File: src/rtl/signed_minmax_tracker.sv
// Frame-based signed min/max/count tracker with a valid/ready handshake on
// both sides and a compare of the final sample against the one before it.
module signed_minmax_tracker #(
  parameter int WIDTH = 4,
  parameter int CNTW  = 8
) (
  input  logic             clk,
  input  logic             rst_n,
  input  logic             clr,
  input  logic             in_valid,
  output logic             in_ready,
  input  logic [WIDTH-1:0] din,
  input  logic             in_last,
  output logic             out_valid,
  input  logic             out_ready,
  output logic [WIDTH-1:0] min_out,
  output logic [WIDTH-1:0] max_out,
  output logic [CNTW-1:0]  cnt_out,
  output logic             gt_out,
  output logic             eq_out,
  output logic             lt_out
);

  typedef enum logic [1:0] {
    EMPTY,
    ACCUM,
    HOLD
  } state_t;

  state_t state_q, state_d;

  logic signed [WIDTH-1:0] sdin;
  logic signed [WIDTH-1:0] min_q, max_q, prev_q;
  logic signed [WIDTH-1:0] min_d, max_d, ref_v;
  logic [CNTW-1:0]         cnt_q, cnt_d;
  logic                    accept, first, sat;

  assign sdin   = din;
  assign accept = in_valid && in_ready;
  assign first  = (state_q == EMPTY);
  assign sat    = (cnt_q == {CNTW{1'b1}});

  always_ff @(posedge clk) begin
    if (!rst_n)   state_q <= EMPTY;
    else if (clr) state_q <= EMPTY;
    else          state_q <= state_d;
  end

  always_comb begin
    state_d = state_q;
    unique case (state_q)
      EMPTY:
        if (accept) state_d = in_last ? HOLD : ACCUM;
      ACCUM:
        if (accept && in_last) state_d = HOLD;
      HOLD:
        if (out_ready) state_d = EMPTY;
      default:
        state_d = EMPTY;
    endcase
  end

  always_comb begin
    in_ready  = 1'b1;
    out_valid = 1'b0;
    unique case (state_q)
      HOLD: begin
        in_ready  = 1'b0;
        out_valid = 1'b1;
      end
      default: begin
        in_ready  = 1'b1;
        out_valid = 1'b0;
      end
    endcase
  end

  // The first sample of a frame seeds min/max and compares equal to itself.
  always_comb begin
    min_d = (first || sdin < min_q) ? sdin : min_q;
    max_d = (first || sdin > max_q) ? sdin : max_q;
    ref_v = first ? sdin : prev_q;
    if (first)    cnt_d = CNTW'(1);
    else if (sat) cnt_d = cnt_q;
    else          cnt_d = cnt_q + CNTW'(1);
  end

  always_ff @(posedge clk) begin
    if (!rst_n || clr) begin
      min_q  <= '0;
      max_q  <= '0;
      prev_q <= '0;
      cnt_q  <= '0;
    end else if (accept) begin
      min_q  <= min_d;
      max_q  <= max_d;
      prev_q <= sdin;
      cnt_q  <= cnt_d;
    end
  end

  always_ff @(posedge clk) begin
    if (!rst_n) begin
      min_out <= '0;
      max_out <= '0;
      cnt_out <= '0;
      gt_out  <= 1'b0;
      eq_out  <= 1'b0;
      lt_out  <= 1'b0;
    end else if (!clr && accept && in_last) begin
      min_out <= min_d;
      max_out <= max_d;
      cnt_out <= cnt_d;
      gt_out  <= (sdin > ref_v);
      eq_out  <= (sdin == ref_v);
      lt_out  <= (sdin < ref_v);
    end
  end

endmodule

File: config.mk
export PLATFORM = asap7
export DESIGN_NAME = signed_minmax_tracker
export DESIGN_NICKNAME = d
export VERILOG_FILES = /design/src/rtl/signed_minmax_tracker.sv
export SDC_FILE = /design/constraint.sdc
export NUM_CORES = 1
export LEC_CHECK = 0
export BUFFER_PORTS_ARGS = -buffer_cell BUFx2_ASAP7_75t_R
export CAP_MARGIN = 30
export CORE_MARGIN = 2
export CORE_UTILIZATION = 40
export CORNER = TC
export CTS_CLUSTER_SIZE = 25
export DETAILED_ROUTE_END_ITERATION = 6
export PLACE_DENSITY = 0.59
export SYNTH_ARGS = -nofsm -noshare
export SYNTH_HDL_FRONTEND = slang
export SYNTH_SLANG_ARGS = --single-unit
File: constraint.sdc
# times in ps, capacitances in fF
create_clock -name clk -period 250 [get_ports clk]
set_clock_uncertainty 15 [all_clocks]
set_input_delay 12.5 -clock clk [delete_from_list [all_inputs] [get_ports clk]]
set_output_delay 12.5 -clock clk [all_outputs]
set_load 1 [all_outputs]
==> metrics.md, run 1 <==
| Metric | Value |
|---|---|
| Final TNS setup | -148 ps |
| Worst path setup slack after routing | -13.0 ps |
| Post-synthesis to final-layout area growth | 23.9% |
| TritonCTS clock tree | done |
| Cell type group with the largest total delay on the critical path | simple AND/OR/NAND/NOR gates |
| Most heavily used metal layer in global routing | M2 |
| Number of primary I/O pins | 31 |
| Clock Tree Buf Depth | 2 |
| Count of input and output buffers | 30 |
| Run status | complete, but fails checks |
| Routing usage on M2 | 11.9% |
| GRT Util Overall | 4.60% |
| Endpoint class of the critical path | flip-flop |
| Time the worst path needs with I/O delays and setup | 263 ps |
| Slowest stage delay, CP | 70 ps |
| Clock slew at reported path FFs | 39 ps |
| Critical path data arrival time | 292 ps |
| Net Count, Synth | 272 |
| Launching element type of the critical path | flip-flop |
| Area inside the core boundary | 80.8 sq um |
| Pin count of the biggest net entering global routing | 29 |
| Syn avg cell area | 0.127 sq um |
| Die boundary width | 13.1 um |
| Final setup violation count | 16 |
| Layout filler cell count | 446 |
| Post-DP Area | 38.6 sq um |
| Buffer and inverter count on the worst path | 3 |
| Worst-skew pair later-pin latency | 54 ps |
| Cell area after synthesis | 33.4 sq um |
| Number of remaining DRC errors | 0 |
| Tightest Pin Transition | 66.4 ps |
| Worst ir drop on vdd | 2.41 mV |
| Most used cell, CP | INVx4 |
| Vias per Instance | 6.17 |
| Number of H-tree levels | 2 |
| Total Nets Final | 346 |
| Avg WL per Cell | 1.64 um |
| Instance count of the mapped netlist | 262 |
| Share of final-layout standard cells stronger than drive strength 1 | 49.4% |
| Global-route wire length before repair | 1070 um |
| Worst setup path category | flip-flop to flip-flop |
| Final count of hold timing violations | 0 |
| Cell leakage power | 41.6 nW |
| Detail Route Antenna Nets | 0 |
| Yosys synthesis warning count | 1 |
| Worst slew margin relative to its limit | 79.3% |
| Height of the chip | 13.1 um |
| Final period util | 105% |
| First-pass iteration count of the detailed router | 3 |
| Highest fanout seen on the critical path | 6 |
| Maximum Capacitance Violations | 0 |
| Starting density of the core | 41.3% |
| Clock Root Buffer | BUFx2 |
| Worst Hold Margin | 2.78 ps |
| RSZ-0062 raised after global routing | true |
| Power density over the cells | 9190 nW/um^2 |
| M4 wire length | 47 um |
| Gr ovfl total | 0 |
| Class of the tightest hold or removal check | primary input to flip-flop |
| Sink count of the clock tree | 41 |
| Slowest cell on the critical path | DFFHQNx1 |
| Part of the Yosys area used for sequential elements | 35.8% |
| Via count of the first global-routing pass | 2246 |
| Violated checks | setup timing |
| Routed wire length | 658 um |
| Number of buffers added by the clock tree synthesis step | 5 |
| Area of all placed cells without fillers | 41.3 sq um |
| Vias post-DR | 2482 |
| Upper clock frequency limit | 3800 MHz |
| Iteration-0 DRC count of the detailed router | 61 |
| Count of pins over their slew limit | 0 |
| M3 Resource Use GR | 8.00% |
| GPL Wtd Cong | 0.554 |
| M3 routed wirelength | 275 um |
| Routed M2 length | 322 um |
| HPWL after detailed placement | 487 um |
| Unique cell type count in the Yosys netlist | 37 |
| Total die area | 172 sq um |
| M4 Use GR | 1.48% |
| Count of state elements after synthesis | 41 |
| N_diodes | 0 |
| Core Rows | 33 |
| Data required time of the critical path | 279 ps |
| CP Cell Sequence | INVx4 > AND2x4 > INVx4 > AND4x2 > BUFx6f > AND4x1 > OA21x2 |
## worst paths after layout
path | start | endpoint | slack [ps] | depth (start not counted)
worst max register to register | state_q[1] | cnt_out[5] | -13 | 7
worst max-delay path | state_q[1] | cnt_out[5] | -13 | 7
worst min-delay path | din[1] | min_q[1] | 3 | 3
worst min register to register | min_out[3] | min_out[3] | 44 | 1
## through the flow
stage / cells / setup WS (ps) / utilization (%) / power (mW)
after detailed placement: 372 / -10.6 / 47.8 / 0.278
after CTS: 397 / -12.5 / 50.3 / 0.380
after floorplan: 262 / -42.7 / - / 0.265
after global placement: 372 / -8.35 / 47.8 / 0.278
final: 402 / -13.0 / 51.1 / 0.380
after global routing: 402 / -18.1 / 51.1 / 0.390
## flip-flops by register name, indices dropped and copies added, names as in the netlist
| name | flops |
|---|---|
| cnt_out | 8 |
| cnt_q | 8 |
| eq_out | 1 |
| gt_out | 1 |
| lt_out | 1 |
| max_out | 4 |
| max_q | 4 |
| min_out | 4 |
| min_q | 4 |
| prev_q | 4 |
| state_q | 2 |
## Yosys cell counts, drive strengths merged
| cell | instances | area share [%] |
|---|---|---|
| AO22 | 1 | 0.39 |
| AND2 | 16 | 4.4 |
| XOR2 | 3 | 1.4 |
| OA211 | 20 | 7.0 |
| AND4 | 17 | 5.2 |
| AOI211 | 3 | 1.6 |
| INV | 37 | 5.0 |
| OAI22 | 5 | 2.2 |
| OAI21 | 4 | 1.4 |
| AOI22 | 1 | 0.44 |
| DFFHQN | 41 | 36 |
| XNOR2 | 3 | 1.4 |
| MAJ | 3 | 1.2 |
| NAND3 | 1 | 0.48 |
| AOI21 | 4 | 1.4 |
| NOR2 | 7 | 1.8 |
| AO21 | 4 | 1.0 |
| OA21 | 11 | 3.4 |
| AO32 | 2 | 0.70 |
| OR3 | 17 | 4.5 |
| NAND2 | 22 | 5.9 |
| BUF | 18 | 5.9 |
| AND3 | 9 | 2.4 |
| OR2 | 5 | 1.3 |
| AO31 | 2 | 1.4 |
| OR4 | 4 | 1.3 |
| AND5 | 1 | 0.35 |
| AO211 | 1 | 0.70 |
## what timing repair did
action | CTS | global route
endpoints found under the setup margin | 16 | 29
gates resized for setup | 2 | 4
hold buffers | 17 | 0
pin swaps | 9 | 16
endpoints found under the hold margin | 28 | 0
setup buffers | 1 | 5
## cell families (layout without fill, tap and decap cells)
group / Yosys count / count (layout) / synth area share, %
AO/OA/AOI/OAI: 58 / 58 / 21.6
XOR/XNOR: 6 / 6 / 2.88
buffers and inverters: 55 / 129 / 10.8
AND/OR/NAND/NOR: 99 / 99 / 27.7
adder cells (fa/ha/maj): 3 / 3 / 1.18
flip-flops: 41 / 41 / 35.8
## per-layer routing
| layer | vias up | share of wire (%) |
|---|---|---|
| M6 | 0 | 0 |
| M2 | 1322 | 49 |
| M3 | 97 | 42 |
| M5 | 0 | 2.0 |
| M7 | - | 0 |
| M1 | 1047 | - |
| M4 | 16 | 7.1 |
## power by group
part	switching, mW	internal, mW
registers	0.00435	0.200
clock network	0.0644	0.0389
logic	0.0367	0.0354
## cell usage in the layout (no fill, tap or decap), types with 2 or more instances in the layout
master and count:
BUFx2 52, DFFHQNx1 41, INVx1 34, BUFx3 31, OA211x2 20, NAND2x1 19
AND4x1 16, OR3x1 16, AND2x2 15, OA21x2 11, AND3x1 9, NOR2x1 7
BUFx6f 7, OR2x2 5, OAI22x1 5, OAI21x1 4, AO21x1 4, AOI21x1 4
AOI211x1 3, XNOR2x2 3, NAND2x2 3, MAJx2 3, XOR2x2 3, INVx4 2
OR4x2 2, OR4x1 2, AO32x1 2, AO31x2 2
## layout make-up
cell class	instances	area (sq um)	area share [%]
Sequential cell	41	12.0	28.9
Multi-Input combinational cell	166	17.9	43.4
Timing Repair Buffer	85	7.16	17.3
Tap cell	66	1.92	4.66
Inverter	37	1.72	4.16
Clock inverter	1	0.0729	0.176
Clock buffer	6	0.569	1.38
## worst min-delay path, delay by kind of cell
kind	cells	cell delay, ps
compound gates	1	35
buf+inv	2	43
(Power assumes the default switching activity.)
==> inputs of run 2 (changes only) <==
--- a/config.mk
+++ b/config.mk
@@ -12,6 +12,7 @@
 export CORNER = TC
 export CTS_CLUSTER_SIZE = 25
 export DETAILED_ROUTE_END_ITERATION = 6
+export GPL_TIMING_DRIVEN = 0
 export PLACE_DENSITY = 0.59
 export SYNTH_ARGS = -nofsm -noshare
 export SYNTH_HDL_FRONTEND = slang
==> run 2 against run 1 <==
  * The run still ends with setup timing unresolved
  * Total power rose by 3.1%
  * Combinational power grew 6.8%
  * Clock power rose by 7%
  * Cell area is 3.0% higher
  * Sequential share of layout area down 0.83 points
  * Setup slack worse by 14 ps
  * Via count increased by 1.3%
  * First-iteration DRC count up 9.8%
  * Non-clock buffer count increased by 5
  * Cell count up 1.5%
  * Clock-buffer cell count unchanged
  * Utilization grew 1.5 points
  * Largest power group unchanged
==> metrics.md, run 2 (synthesis gave the netlist of run 1 again) <==
| Metric | Value |
|---|---|
| Cells after DPL | 354 |
| Pin count of the biggest net entering global routing | 14 |
| Via count of the first global-routing pass | 2271 |
| Area inside the core boundary | 80.8 sq um |
| Highest fanout seen on the critical path | 3 |
| Number of remaining DRC errors | 0 |
| Core Util, Final | 52.6% |
| GRT Util Overall | 5.01% |
| CP Cell Sequence | OR4x2 > BUFx3 > OR3x1 > NAND2x1 > AND4x1 > OA21x2 |
| Post-synthesis to final-layout area growth | 27.5% |
| RSZ-0062 raised after global routing | true |
| Worst slew margin relative to its limit | 81.4% |
| Final count of hold timing violations | 0 |
| M3 routed wirelength | 321 um |
| Detail Route Antenna Nets | 0 |
| Die boundary width | 13.1 um |
| Gr ovfl total | 0 |
| Commonest cells after routing, fill and taps aside | BUFx2, DFFHQNx1, INVx1 |
| Final period util | 111% |
| HPWL after detailed placement | 494 um |
| Instance count along the most critical hold path | 3 |
| N_diodes | 0 |
| Clock Root Buffer | BUFx2 |
| Sink count of the clock tree | 41 |
| Maximum Capacitance Violations | 0 |
| Run status | complete, but fails checks |
| Clock slew at reported path FFs | 41 ps |
| Count of pins over their slew limit | 0 |
| Data required time of the critical path | 281 ps |
| Number of primary I/O pins | 31 |
| Number of H-tree levels | 2 |
| Pre-CTS WS | -51.7 ps |
| Critical path data arrival time | 308 ps |
| Register-to-Register Path Depth | 6 |
| Non-filler instance count after layout | 408 |
| Height of the chip | 13.1 um |
| TritonCTS clock tree | done |
| Worst Hold Margin | 1.32 ps |
| Class of the tightest hold or removal check | primary input to flip-flop |
| Share of final-layout standard cells stronger than drive strength 1 | 50.0% |
| Avg WL per Cell | 1.76 um |
| Routed M2 length | 331 um |
| GPL Wtd Cong | 0.544 |
| Violated checks | setup timing |
| Worst setup path category | flip-flop to flip-flop |
| Slowest stage delay, CP | 65 ps |
| Count of input and output buffers | 26 |
| Upper clock frequency limit | 3610 MHz |
| M4 wire length | 48 um |
| First-pass iteration count of the detailed router | 4 |
| Top Registers | cnt_out: 8 flops, cnt_q: 8 flops |
| Endpoint class of the critical path | flip-flop |
| Commonest non-fill, non-tap cell in the layout | BUFx2 |
| Worst ir drop on vdd | 2.57 mV |
| Launching element type of the critical path | flip-flop |
| Final setup violation count | 35 |
| Iteration-0 DRC count of the detailed router | 67 |
| Worst-skew pair later-pin latency | 56 ps |
| Vias per Instance | 6.16 |
| Clock Tree Buf Depth | 2 |
| Final TNS setup | -479 ps |
| Cell leakage power | 44.3 nW |
| Global-route wire length before repair | 1160 um |
| Slowest cell on the critical path | DFFHQNx1 |
| Routed wire length | 718 um |
| Worst path setup slack after routing | -27.2 ps |
| Power density over the cells | 9200 nW/um^2 |
| Total Nets Final | 351 |
| Total die area | 172 sq um |
| Tightest Pin Transition | 59.4 ps |
| Vias post-DR | 2514 |
| Number of buffers added by the clock tree synthesis step | 5 |
| Time the worst path needs with I/O delays and setup | 277 ps |
| Core Rows | 33 |
| Starting density of the core | 41.3% |
[run 2: worst paths after layout]
kind	startpoint	end	slack, ps
setup / recovery	cnt_q[2]	cnt_out[6]	-27
hold / removal	din[1]	prev_q[1]	1
setup reg to reg	cnt_q[2]	cnt_out[6]	-27
hold reg to reg	min_out[3]	min_out[3]	44
[run 2: routing by layer]
| layer | up-vias | part of all wire, % | track usage [%] |
|---|---|---|---|
| M2 | 1347 | 46 | 12.5 |
| M5 | 0 | 2.2 | 1.27 |
| M6 | 0 | 0 | 0 |
| M3 | 91 | 45 | 8.91 |
| M4 | 18 | 6.7 | 1.75 |
| M7 | - | 0 | 0 |
| M1 | 1058 | - | - |
[run 2: metrics by stage]
step | area [sq um] | power (mW)
after global placement | 37.4 | 0.277
after CTS | 41.9 | 0.392
after detailed placement | 37.4 | 0.277
after global routing | 42.5 | 0.402
after floorplan | 33.5 | 0.265
final | 42.5 | 0.391
[run 2: what timing repair did]
| action | CTS | global route |
|---|---|---|
| endpoints found under the setup margin | 38 | 35 |
| hold endpoints to repair | 19 | 0 |
| pin swaps | 27 | 24 |
| cloned | 2 | 0 |
| setup buffers | 21 | 9 |
| hold buffers | 18 | 0 |
| resized for setup | 13 | 10 |
[run 2: layout make-up]
cell class / instances / area [sq um]
Fill cell: 468 / 38.3
Multi-Input combinational cell: 166 / 17.9
Sequential cell: 41 / 12.0
Timing Repair Buffer: 74 / 6.55
Tap cell: 66 / 1.92
Buffer: 16 / 1.79
Inverter: 37 / 1.75
Clock buffer: 6 / 0.569
Clock inverter: 2 / 0.146
[run 2: where the power goes]
group	internal [mW]	leakage (nW)	total [mW]	switching, mW
registers	0.200	9.07	0.205	0.00463
clock network	0.0406	0.801	0.110	0.0693
logic	0.0388	34.4	0.0770	0.0382
[run 2: critical path: cells and delay by family (launching register included)]
family          cells  cell delay [ps]
compound gates      1               23
flops               1               65
buf+inv             1               22
simple gates        4              143
